## config.mk

```make
export PLATFORM = asap7
export DESIGN_NAME = core_fetch
export DESIGN_NICKNAME = d
export VERILOG_FILES = /design/src/rtl/core_pkg.sv /design/src/rtl/core_fetch_fifo.sv /design/src/rtl/core_fetch.sv
export SDC_FILE = /design/constraint.sdc
export NUM_CORES = 1
export LEC_CHECK = 0
export BUFFER_PORTS_ARGS = -buffer_cell BUFx2_ASAP7_75t_R
export CAP_MARGIN = 20
export CORE_ASPECT_RATIO = 1.25
export CORE_MARGIN = 1
export CORE_UTILIZATION = 40
export CORNER = TC
export DETAILED_ROUTE_END_ITERATION = 12
export GPL_TIMING_DRIVEN = 0
export PLACE_DENSITY = 0.56
export SLEW_MARGIN = 40
export SYNTH_ARGS = -nofsm -noshare
export SYNTH_HDL_FRONTEND = slang
export SYNTH_SLANG_ARGS = --single-unit
```

## constraint.sdc

```tcl
# times in ps, capacitances in fF
create_clock -name CLK -period 420 [get_ports CLK]
set_input_delay 63 -clock CLK [delete_from_list [all_inputs] [get_ports CLK]]
set_output_delay 63 -clock CLK [all_outputs]
set_load 0.5 [all_outputs]
```

## src/rtl/core_pkg.sv

```systemverilog
// Shared types and constants for the instruction fetch slice.
//   XLEN          : architectural register / address width
//   OPC_JAL       : major opcode of JAL
//   NOP_INST      : canonical NOP (addi x0,x0,0) shown to the decoder when idle
//   fetch_entry_t : one buffered fetch result, {pc, inst}
//   jal_imm()     : sign-extended J-type immediate of an instruction word
package core_pkg;

    localparam int             XLEN     = 32;
    localparam logic [6:0]     OPC_JAL  = 7'b1101111;
    localparam logic [XLEN-1:0] NOP_INST = 32'h0000_0013;

    typedef struct packed {
        logic [XLEN-1:0] pc;
        logic [XLEN-1:0] inst;
    } fetch_entry_t;

    function automatic logic [XLEN-1:0] jal_imm(input logic [XLEN-1:0] inst);
        return {{11{inst[31]}}, inst[31], inst[19:12], inst[20], inst[30:21], 1'b0};
    endfunction

endpackage

```

## src/rtl/core_fetch_fifo.sv

```systemverilog
// Synchronous FIFO of fetch_entry_t.
//   CLK, RST_N : clock, synchronous active-low reset
//   push_i     : write wdata_i (accepted when not full, or full with a pop)
//   pop_i      : drop the head entry (ignored when empty)
//   flush_i    : empty the FIFO; wins over push/pop
//   wdata_i    : entry to write
//   rdata_o    : head entry (undefined when empty_o)
//   full_o, empty_o, count_o : occupancy status
// DEPTH must be a power of two >= 2 so the pointers wrap naturally.
module core_fetch_fifo
    import core_pkg::*;
#(
    parameter int DEPTH = 2
) (
    input  logic                       CLK,
    input  logic                       RST_N,
    input  logic                       push_i,
    input  logic                       pop_i,
    input  logic                       flush_i,
    input  fetch_entry_t               wdata_i,
    output fetch_entry_t               rdata_o,
    output logic                       full_o,
    output logic                       empty_o,
    output logic [$clog2(DEPTH):0]     count_o
);

    localparam int AW = $clog2(DEPTH);
    localparam int CW = AW + 1;

    fetch_entry_t   mem_q [DEPTH];
    logic [AW-1:0]  wr_ptr_q;
    logic [AW-1:0]  rd_ptr_q;
    logic [CW-1:0]  count_q;
    logic           do_push;
    logic           do_pop;

    assign empty_o = (count_q == '0);
    assign full_o  = (count_q == CW'(DEPTH));
    assign count_o = count_q;
    assign rdata_o = mem_q[rd_ptr_q];

    assign do_pop  = pop_i && !empty_o;
    // A full FIFO still accepts a write when the head leaves in the same cycle.
    assign do_push = push_i && (!full_o || do_pop);

    always_ff @(posedge CLK) begin
        if (!RST_N || flush_i) begin
            wr_ptr_q <= '0;
            rd_ptr_q <= '0;
            count_q  <= '0;
        end else begin
            if (do_push) wr_ptr_q <= wr_ptr_q + 1'b1;
            if (do_pop)  rd_ptr_q <= rd_ptr_q + 1'b1;
            count_q <= count_q + CW'(do_push) - CW'(do_pop);
        end
    end

    always_ff @(posedge CLK) begin
        if (do_push) mem_q[wr_ptr_q] <= wdata_i;
    end

    overflow_chk: assert property (@(posedge CLK) disable iff (!RST_N)
        !(push_i && full_o && !pop_i && !flush_i));

endmodule

```

## src/rtl/core_fetch.sv

```systemverilog
// Instruction fetch stage. Owns the PC, issues in-order word requests to
// instruction memory, buffers returned words with their PCs and presents one
// instruction per cycle to the decoder.
//   CLK, RST_N            : clock, synchronous active-low reset
//   IMEM_REQ/ADDR/GNT     : request handshake (ADDR held while REQ waits for GNT)
//   IMEM_RVALID/RDATA     : in-order responses, >= 1 cycle after GNT
//   REDIRECT/REDIRECT_PC  : restart fetch at a new PC, flushing everything
//   STALL                 : decoder back-pressure
//   INST/INST_PC/INST_VALID : buffer head; NOP and PC 0 when empty
// Optional build macro FETCH_JAL_PREDICT_EN: redirect fetch internally to the
// target of a returned JAL instead of waiting for the execute stage.
module core_fetch
    import core_pkg::*;
#(
    parameter logic [XLEN-1:0] RESET_PC  = 32'h0000_0000,
    parameter int              BUF_DEPTH = 2
) (
    input  logic            CLK,
    input  logic            RST_N,
    output logic            IMEM_REQ,
    output logic [XLEN-1:0] IMEM_ADDR,
    input  logic            IMEM_GNT,
    input  logic            IMEM_RVALID,
    input  logic [XLEN-1:0] IMEM_RDATA,
    input  logic            REDIRECT,
    input  logic [XLEN-1:0] REDIRECT_PC,
    input  logic            STALL,
    output logic [XLEN-1:0] INST,
    output logic [XLEN-1:0] INST_PC,
    output logic            INST_VALID
);

    localparam int CW = $clog2(BUF_DEPTH) + 1;
    // Drops can pile up across repeated redirects against a slow memory.
    localparam int DW = CW + 4;

    logic [XLEN-1:0] pc_q, pc_d;
    logic [DW-1:0]   drop_q, drop_d;

    fetch_entry_t    buf_head, pcq_head;
    logic            buf_full, buf_empty, pcq_full, pcq_empty;
    logic [CW-1:0]   occ, in_flight, credit_used;
    logic            resp_drop, resp_keep, pop, grant, jal_hit;
    logic            unused_fifo;

    assign resp_drop = IMEM_RVALID && (drop_q != '0);
    assign resp_keep = IMEM_RVALID && (drop_q == '0);
    assign pop       = !buf_empty && !STALL;

`ifdef FETCH_JAL_PREDICT_EN
    logic [XLEN-1:0] jal_target;
    assign jal_hit    = resp_keep && !REDIRECT && (IMEM_RDATA[6:0] == OPC_JAL);
    assign jal_target = pcq_head.pc + jal_imm(IMEM_RDATA);
`else
    assign jal_hit    = 1'b0;
`endif

    // Credit counts the slot freed by this cycle's pop so that a single-cycle
    // memory keeps one instruction per cycle flowing with only two entries.
    // occ + in_flight never exceeds BUF_DEPTH, so no push can meet a full buffer.
    assign credit_used = occ - CW'(pop) + in_flight;
    assign IMEM_REQ    = RST_N && !REDIRECT && !jal_hit && (credit_used < CW'(BUF_DEPTH));
    assign IMEM_ADDR   = pc_q;
    assign grant       = IMEM_REQ && IMEM_GNT;

    core_fetch_fifo #(.DEPTH(BUF_DEPTH)) u_buf (
        .CLK     (CLK),
        .RST_N   (RST_N),
        .push_i  (resp_keep && !REDIRECT),
        .pop_i   (pop && !REDIRECT),
        .flush_i (REDIRECT),
        .wdata_i ('{pc: pcq_head.pc, inst: IMEM_RDATA}),
        .rdata_o (buf_head),
        .full_o  (buf_full),
        .empty_o (buf_empty),
        .count_o (occ)
    );

    // PCs of granted requests whose responses are still owed to the buffer.
    core_fetch_fifo #(.DEPTH(BUF_DEPTH)) u_pcq (
        .CLK     (CLK),
        .RST_N   (RST_N),
        .push_i  (grant),
        .pop_i   (resp_keep && !REDIRECT),
        .flush_i (REDIRECT || jal_hit),
        .wdata_i ('{pc: pc_q, inst: '0}),
        .rdata_o (pcq_head),
        .full_o  (pcq_full),
        .empty_o (pcq_empty),
        .count_o (in_flight)
    );

    assign unused_fifo = ^{pcq_head.inst, buf_full, pcq_full, pcq_empty};

    always_comb begin
        pc_d   = pc_q;
        drop_d = drop_q;
        if (REDIRECT) begin
            pc_d   = {REDIRECT_PC[XLEN-1:2], 2'b00};
            // Every response still owed by memory becomes a drop, less the
            // one (dropped or in-flight) that is being discarded right now.
            drop_d = drop_q + DW'(in_flight) - DW'(IMEM_RVALID);
        end
`ifdef FETCH_JAL_PREDICT_EN
        else if (jal_hit) begin
            pc_d   = jal_target;
            // The JAL is the oldest in-flight word; all younger ones are stale.
            drop_d = DW'(in_flight) - DW'(1);
        end
`endif
        else begin
            if (resp_drop) drop_d = drop_q - DW'(1);
            if (grant)     pc_d   = pc_q + 32'd4;
        end
    end

    always_ff @(posedge CLK) begin
        if (!RST_N) begin
            pc_q   <= RESET_PC;
            drop_q <= '0;
        end else begin
            pc_q   <= pc_d;
            drop_q <= drop_d;
        end
    end

    assign INST_VALID = !buf_empty;
    assign INST       = buf_empty ? NOP_INST : buf_head.inst;
    assign INST_PC    = buf_empty ? '0 : buf_head.pc;

endmodule

```

==> results.cfg, run 1 <==
[worst_setup_path]
required_ps = 357
crit_fanout = 6
critPathLaunchType = register
cp.buffers_inverters = 2
cp.arrival_ps = 331
criticalPathCategory = reg -> out
crit_chain = INVx1, AND3x1, OR2x2, XNOR2x2, AND2x2, BUFx2
critPathTopFamily = simple AND/OR/NAND/NOR gates
crit_slowest_cell = DFFHQNx1
cp-end-kind = primary output
cpPeakStageDelay_ps = 71

[cts]
clockBufferDepth = 3
cts_tree = done
cts-root-buf = BUFx8
htree_levels = 1
clk_pin_slew_worst_paths_ps = 16
cts.sink_count = 230
cts_buffers = 15
clk_latency_ps = 85

[global_routing]
grt.total_usage_pct = 9.30
grt_pass1_vias = 10800
grt_pass1_wl_um = 5970
grt_max_degree = 24
overflow = 0

[place]
hpwl_um = 2920
place_congestion = 0.558
io_buffers = 160
pre_cts_slack_ps = 66.7
dpl-instance-area_um2 = 182
dp.cells = 1664

[finish]
layout_common_cells = BUFx2, DFFHQNx1, AO21x1
fin_nets = 1594
antenna_cells = 0
fin_area_um2 = 188
drive_gt1_share_pct = 39.9
synthToLayoutAreaGrowth_pct = 13.9
fin_cells = 1696
final_common_cell = BUFx2

[synthesis]
avgSynthCellArea_um2 = 0.124
synth-adder-area-share_pct = 0.123
synth_comb_area_leader = compound AO/OA/AOI/OAI gates
synth_seq_cells = 230
async_flop_share_pct = 0
synth_cell_types = 47
yosys.area_share.simple_pct = 23.1
synth_compound_area_share_pct = 25.7
synthCells = 1335
yosysSeqAreaShare_pct = 40.5
synthFlopType = DFFHQNx1
syn-cell-area_um2 = 166
synth_xor_area_share_pct = 1.28
ys_warn_count = 1

[sta]
fin_tns_setup_ps = 0
setup_slack_ps = 26.0
relSlewSlack_pct = 77.2
rsz0062_at_grt = false
slew_violations = 0
tightestPinTransition_ps = 73.1
fin_crit_ps = 394
fmax_ghz = 2.54
finalHoldViolCount = 0
timing.final.crit_share_pct = 93.8
finalSetupViolations = 0
skew_ps = 10.1

[power_and_ir_drop]
p_leak_nw = 176
combinationalPowerShare_pct = 27.0
p_seq_share_pct = 50.0
ir_drop_mv = 3.39
cellInternalPower_mw = 1.57
switching_power_uw = 584
swShare_pct = 27.2
power.density_nw_per_um2 = 11400
clockPowerShare_pct = 23.0

[status]
status = finished, final reports clean

[drt]
wirelength_um = 3920
firstDrtPassIters = 3
wire_per_inst_um = 2.31
num_vias = 11800
drt_iter0_markers = 163
vias_per_cell = 6.94
ant_nets = 0
drc = 0

[die]
start_util_pct = 40.7
coreArea_um2 = 407
die_h_um = 24.7
dieArea_um2 = 500
fp-row-count = 83
dieWidth_um = 20.2
io_pins = 168

[job]
drv_cap = 0

[worst_hold_path]
hold_path_class = in -> reg
-- cells by family (layout without fill, tap and decap cells) --
family	count (synthesis)	in the layout
other	1	4
adders and majority gates	1	1
xor gates and xnor gates	13	13
and+or+nand+nor	424	424
AOI/OAI and AO/OA	412	412
DFF	230	230
buffers and inverters	254	446
-- per-stage QoR --
stage	util (%)	total power [mW]	hold slack, ps
final	46.4	2.15	4.30
after global routing	46.4	2.22	0.212
after CTS	46.2	2.16	0.408
after detailed placement	44.8	1.68	55.0
after global placement	44.8	1.67	54.6
after floorplan	-	1.59	53.5
-- power groups by stage --
stage | logic [mW] | clock network [mW] | registers (mW)
floorplan | 0.505 | 0 | 1.09
global placement | 0.574 | 0 | 1.10
detailed placement | 0.577 | 0 | 1.10
CTS | 0.580 | 0.504 | 1.08
global route | 0.613 | 0.522 | 1.08
finish | 0.580 | 0.496 | 1.08
-- worst paths after layout --
check                                                  start                      endpoint  slack (ps)  cells after the start
worst max-delay path             u_buf.count_o[0]$_SDFF_PP0_                      IMEM_REQ          26                      6
worst min-delay path                           IMEM_RDATA[5]   u_buf.mem_q[0][5]$_DFFE_PP_           4                      2
worst max register to register   u_buf.count_o[1]$_SDFF_PP0_    IMEM_ADDR[18]$_SDFFE_PN0P_          67                      8
worst min register to register  u_pcq.mem_q[0][16]$_DFFE_PP_  u_pcq.mem_q[0][16]$_DFFE_PP_          55                      1
-- Yosys cell counts (3+ instances only) --
cell	n	share of area [%]
XNOR2x2	8	0.78
AND4x1	5	0.31
OA211x2	69	4.9
OA21x2	103	6.4
BUFx6f	3	0.26
AO32x1	27	1.9
AO22x2	4	0.35
NOR2x1	120	6.3
OR3x1	23	1.2
DFFHQNx1	230	41
XOR2x2	3	0.29
AOI21x1	36	2.5
NAND2x1	133	7.0
AND3x1	16	0.85
BUFx3	30	1.6
BUFx4f	6	0.42
AO33x2	3	0.26
BUFx2	71	3.1
OR2x2	13	0.69
AO21x1	152	8.0
OR5x1	4	0.28
INVx1	143	3.8
OR4x1	7	0.43
OR3x2	3	0.18
AND2x2	88	4.7
OAI21x1	9	0.63
-- registers in the layout, summed over array words and instances, names as in the netlist, named ones only --
signal / flops
u_buf.count_o: 2
u_pcq.count_o: 2
u_pcq.rd_ptr_q: 1
u_buf.mem_q: 124
IMEM_ADDR: 30
u_buf.rd_ptr_q: 1
u_pcq.mem_q: 60
u_pcq.wr_ptr_q: 1
drop_q: 6
u_buf.wr_ptr_q: 1
-- metal layers --
| layer | GRT usage, % | routed length [um] | vias to the layer above |
|---|---|---|---|
| M1 | - | - | 4774 |
| M2 | 22.1 | 1650 | 6384 |
| M3 | 19.4 | 1900 | 546 |
| M4 | 1.87 | 288 | 66 |
| M5 | 1.74 | 79 | 0 |
| M6 | 0 | 0 | 0 |
| M7 | 0 | 0 | - |
-- timing repair --
action / CTS / global route
endpoints found under the hold margin: 1 / 11
resized for setup: 0 / 3
setup endpoints to repair: 0 / 21
setup buffers: 0 / 0
hold buffers: 1 / 7
-- area by class of cell --
class	instances	area (um^2)
fillers	2201	218
multi-input cells	850	83.1
flip-flops and latches	230	67.1
repair buffers	168	12.2
plain buffers	111	9.14
inverters	143	6.27
clock buffers	22	5.19
well taps	166	4.84
clock inverters	2	0.496
tie cells	4	0.175
No activity file was read; power rests on OpenSTA's default activity.
==> run 2: changes to the inputs <==
--- a/config.mk
+++ b/config.mk
@@ -13,7 +13,6 @@
 export CORNER = TC
 export DETAILED_ROUTE_END_ITERATION = 12
 export GPL_TIMING_DRIVEN = 0
-export PLACE_DENSITY = 0.56
 export SLEW_MARGIN = 40
 export SYNTH_ARGS = -nofsm -noshare
 export SYNTH_HDL_FRONTEND = slang
==> results.cfg, run 2 (same netlist as run 1, synthesis figures left out) <==
[status]
status = finished, final reports clean

[power_and_ir_drop]
p_leak_nw = 175
ir_drop_mv = 3.56
power.total_mw = 2.14
power.density_nw_per_um2 = 11400

[finish]
nFillCells = 2209
layout_common_cells = BUFx2, DFFHQNx1, AO21x1
seqCellArea_um2 = 67.1
multiInputGateArea_um2 = 83.1
drive_gt1_share_pct = 39.7
fin_nets = 1590
max_flop_register = u_buf.mem_q
final_common_cell = BUFx2
antenna_cells = 0
synthToLayoutAreaGrowth_pct = 13.5
fin_cells = 1693
fin_util_pct = 46.2
largest_register_ffs = 124

[sta]
relSlewSlack_pct = 75.8
finalHoldViolCount = 0
finalSetupViolations = 0
tightestPinTransition_ps = 77.5
timing.final.crit_share_pct = 94.8
fin_tns_setup_ps = 0
slew_violations = 0
whs_ps = 4.60
skew_ps = 7.00
rsz0062_at_grt = false
fin_crit_ps = 398
fmax_ghz = 2.51

[drt]
wirelength_um = 3820
drt_iter0_markers = 322
drc = 0
firstDrtPassIters = 3
m4_length_um = 286
drt-m2-wl_um = 1580
wl_m3_um = 1890
wire_per_inst_um = 2.26
num_vias = 11700
ant_nets = 0
top_layer = M5
vias_per_cell = 6.91

[global_routing]
grt.total_usage_pct = 9.03
grt_max_degree = 24
overflow = 0
grt_pass1_wl_um = 5830
grt_pass1_vias = 10900

[die]
die_h_um = 24.7
io_pins = 168
coreArea_um2 = 407
fp-row-count = 83
dieArea_um2 = 500
start_util_pct = 40.7
dieWidth_um = 20.2

[worst_setup_path]
required_ps = 357
rr_worst_depth = 8
critPathLaunchType = register
r2r_slack_ps = 70
cp.arrival_ps = 335
crit_fanout = 10
cp-end-kind = primary output
criticalPathCategory = reg -> out
reg2reg_to = u_pcq.mem_q[1][10]$_DFFE_PP_
worstReg2RegStart = drop_q[0]$_SDFFE_PN0P_

[place]
place_congestion = 0.552
io_buffers = 160
hpwl_um = 2850
dp.cells = 1664

[cts]
clk_pin_slew_worst_paths_ps = 16
cts_tree = done
clockBufferDepth = 3
cts_buffers = 14
cts.sink_count = 230
clk_latency_ps = 82
htree_levels = 1
post-cts-setup-buffers = 0
cts-root-buf = BUFx8

[worst_hold_path]
min_from = IMEM_RDATA[1]
min_to = u_buf.mem_q[0][1]$_DFFE_PP_
whs_path_depth = 2
hold_path_class = in -> reg

[job]
drv_cap = 0
run 2: worst max-delay path by stage:
stage                                     start                      endpoint  slack [ps]  depth (start not counted)
CTS                                    register                   INST_PC[11]          15                          6
finish                                 register                   INST_PC[11]          22                          6
floorplan           u_buf.count_o[1]$_SDFF_PP0_    IMEM_ADDR[13]$_SDFFE_PN0P_         100                          8
global placement                       REDIRECT  u_buf.mem_q[1][61]$_DFFE_PP_          64                          9
global route                           register                    INST_PC[4]           3                          6
detailed placement                     REDIRECT  u_buf.mem_q[1][60]$_DFFE_PP_          62                          9
run 2: critical path: stages, from the launching register on:
cell	delay (ps)
DFFHQNx1	48
BUFx2	31
INVx1	42
BUFx2	56
NAND2x1	13
OA211x2	39
BUFx2	22
run 2: final cells by class:
type                    count  share of cell area (%)
multi-input cells         850                    44.2
flip-flops and latches    230                    35.7
repair buffers            165                    6.40
plain buffers             111                    4.85
inverters                 143                    3.33
clock buffers              21                    2.72
well taps                 166                    2.58
clock inverters             3                   0.116
tie cells                   4                  0.0931
run 2: what timing repair did:
| action | 4_1_cts | 5_1_grt |
|---|---|---|
| endpoints found under the hold margin | 0 | 6 |
| resized for setup | 0 | 0 |
| hold buffers | 0 | 5 |
run 2: power by group:
group	total (mW)	leakage (nW)	switching [mW]	internal, mW
Combinational	0.578	115	0.236	0.342
Clock	0.482	8.04	0.227	0.255
Sequential	1.08	51.6	0.111	0.964
run 2: layer usage:
layer | up-vias | global-route usage [%]
M7 | - | 0
M2 | 6340 | 21.2
M3 | 541 | 19.2
M1 | 4766 | -
M5 | 0 | 1.32
M4 | 59 | 1.98
M6 | 0 | 0
run 2: metrics by stage:
stage,instance area [um^2],worst slack (ps)
after floorplan,166,99.5
after global placement,182,63.7
after detailed placement,182,61.6
after CTS,188,15.1
after global routing,188,3.17
final,188,21.8
==> run 3: changes to the inputs <==
--- a/config.mk
+++ b/config.mk
@@ -16,4 +16,6 @@
 export SLEW_MARGIN = 40
 export SYNTH_ARGS = -nofsm -noshare
 export SYNTH_HDL_FRONTEND = slang
+export SYNTH_HIERARCHICAL = 1
+export SYNTH_MINIMUM_KEEP_SIZE = 0
 export SYNTH_SLANG_ARGS = --single-unit
==> results.cfg, run 3 <==
[power_and_ir_drop]
power.total_mw = 2.28
ir_drop_mv = 3.31
power.density_nw_per_um2 = 11300
p_leak_nw = 201

[die]
io_pins = 168
die_h_um = 25.5
coreArea_um2 = 436
dieArea_um2 = 532
dieWidth_um = 20.8
start_util_pct = 40.6
fp-row-count = 86

[place]
io_buffers = 162
hpwl_um = 2940
place_congestion = 0.550

[worst_setup_path]
critPathCapture = u_pcq/mem_q[0][39]$_DFFE_PP_
cp-end-kind = register
worstReg2RegStart = u_buf/count_o[0]$_SDFF_PP0_
startpoint = u_buf/count_o[0]$_SDFF_PP0_
required_ps = 495
criticalPathCategory = reg -> reg
crit_fanout = 10
rr_worst_depth = 14
reg2reg_to = u_pcq/mem_q[0][39]$_DFFE_PP_
cp.arrival_ps = 487
r2r_slack_ps = 8
critPathLaunchType = register

[drt]
drc = 0
drt_iter0_markers = 221
ant_nets = 0
wirelength_um = 3950
wire_per_inst_um = 2.17
firstDrtPassIters = 4
num_vias = 12500
vias_per_cell = 6.87

[sta]
timing.final.crit_share_pct = 98.0
slew_violations = 0
fin_crit_ps = 412
finalSetupViolations = 0
tightestPinTransition_ps = 83.4
skew_ps = 7.71
fmax_ghz = 2.43
fin_tns_setup_ps = 0
relSlewSlack_pct = 73.9
finalHoldViolCount = 0
rsz0062_at_grt = true

[cts]
cts-root-buf = BUFx8
clk_latency_ps = 82
cts_tree = done
clk_pin_slew_worst_paths_ps = 16
htree_levels = 1
clockBufferDepth = 3
cts_buffers = 15
cts.sink_count = 238

[global_routing]
grt_pass1_vias = 11600
grt_pass1_wl_um = 6080
overflow = 0
grt.total_usage_pct = 8.84
grt_max_degree = 23

[finish]
multiInputGateArea_um2 = 89.5
layout_common_cells = BUFx2, DFFHQNx1, OA21x2
max_flop_register = u_buf/mem_q
nFillCells = 2333
fin_nets = 1710
largest_register_ffs = 128
final_common_cell = BUFx2
antenna_cells = 0
drive_gt1_share_pct = 42.1
synthToLayoutAreaGrowth_pct = 13.9
seqCellArea_um2 = 69.4

[synthesis]
syn-cell-area_um2 = 177
ys_warn_count = 34
synthCells = 1438
avgSynthCellArea_um2 = 0.123

[status]
status = finished, final reports clean

[job]
drv_cap = 0

[worst_hold_path]
hold_path_class = in -> reg
run 3: through the flow:
step                      instance area (um^2)  hold WS, ps  std cells  util [%]  setup slack [ps]
final                                      202         3.88       1819      46.3              8.24
after global routing                       202        0.118       1819      46.3            -0.597
after CTS                                  201        0.531       1809      46.1             0.704
after detailed placement                   195         67.4       1777      44.6             -38.0
after global placement                     195         67.5       1777      44.6             -36.4
after floorplan                            178         66.4       1443         -             0.455
run 3: area by class of cell:
class | instances | area share (%)
flip-flops and latches | 238 | 34.4
inverters | 162 | 3.60
clock inverters | 1 | 0.173
plain buffers | 111 | 5.67
tie cells | 6 | 0.130
multi-input cells | 925 | 44.3
repair buffers | 180 | 6.61
well taps | 172 | 2.48
clock buffers | 24 | 2.60
run 3: critical path, stage by stage, from the launching register on:
cell and delay (ps):
DFFHQNx2 64, BUFx6f 22, INVx4 8, OA211x2 35, AO21x1 29, XOR2x2 33
OR3x1 38, INVx3 15, BUFx12f 20, AND2x2 19, OA31x2 37, BUFx12f 23
BUFx12f 20, NOR2x1 11, AO21x1 23
run 3: routing by layer:
layer	vias to the layer above	wire [um]	global-route usage, %
M4	72	314	1.97
M1	5127	-	-
M6	0	0	0
M7	-	0	0
M3	616	1920	18.4
M5	0	82	1.61
M2	6687	1630	20.8
run 3: how the worst min path moves through the flow:
stage,endpoint,depth (start not counted),slack (ps),from
6_report,u_buf/mem_q[0][12]$_DFFE_PP_,2,4,IMEM_RDATA[12]
5_1_grt,u_buf/mem_q[0][12]$_DFFE_PP_,2,0.1,IMEM_RDATA[12]
4_1_cts,u_buf/mem_q[0][12]$_DFFE_PP_,2,0.5,IMEM_RDATA[12]
3_5_place_dp,u_pcq/mem_q[1][35]$_DFFE_PP_,2,67,u_pcq/mem_q[1][35]$_DFFE_PP_
3_3_place_gp,u_buf/mem_q[1][4]$_DFFE_PP_,2,67,u_buf/mem_q[1][4]$_DFFE_PP_
2_1_floorplan,u_buf/mem_q[1][0]$_DFFE_PP_,2,66,u_buf/mem_q[1][0]$_DFFE_PP_
run 3: report_power, final:
| part | total, mW | switching [mW] | leakage (nW) | internal, mW |
|---|---|---|---|---|
| Sequential | 1.11 | 0.112 | 53.8 | 0.993 |
| Clock | 0.490 | 0.234 | 8.02 | 0.256 |
| Combinational | 0.689 | 0.275 | 139 | 0.415 |
run 3: timing repair:
action / 4_1_cts / 5_1_grt
hold endpoints to repair: 0 / 7
pin swaps: 1 / 2
resized for setup: 3 / 3
setup buffers: 8 / 3
setup endpoints to repair: 66 / 62
hold buffers: 0 / 7
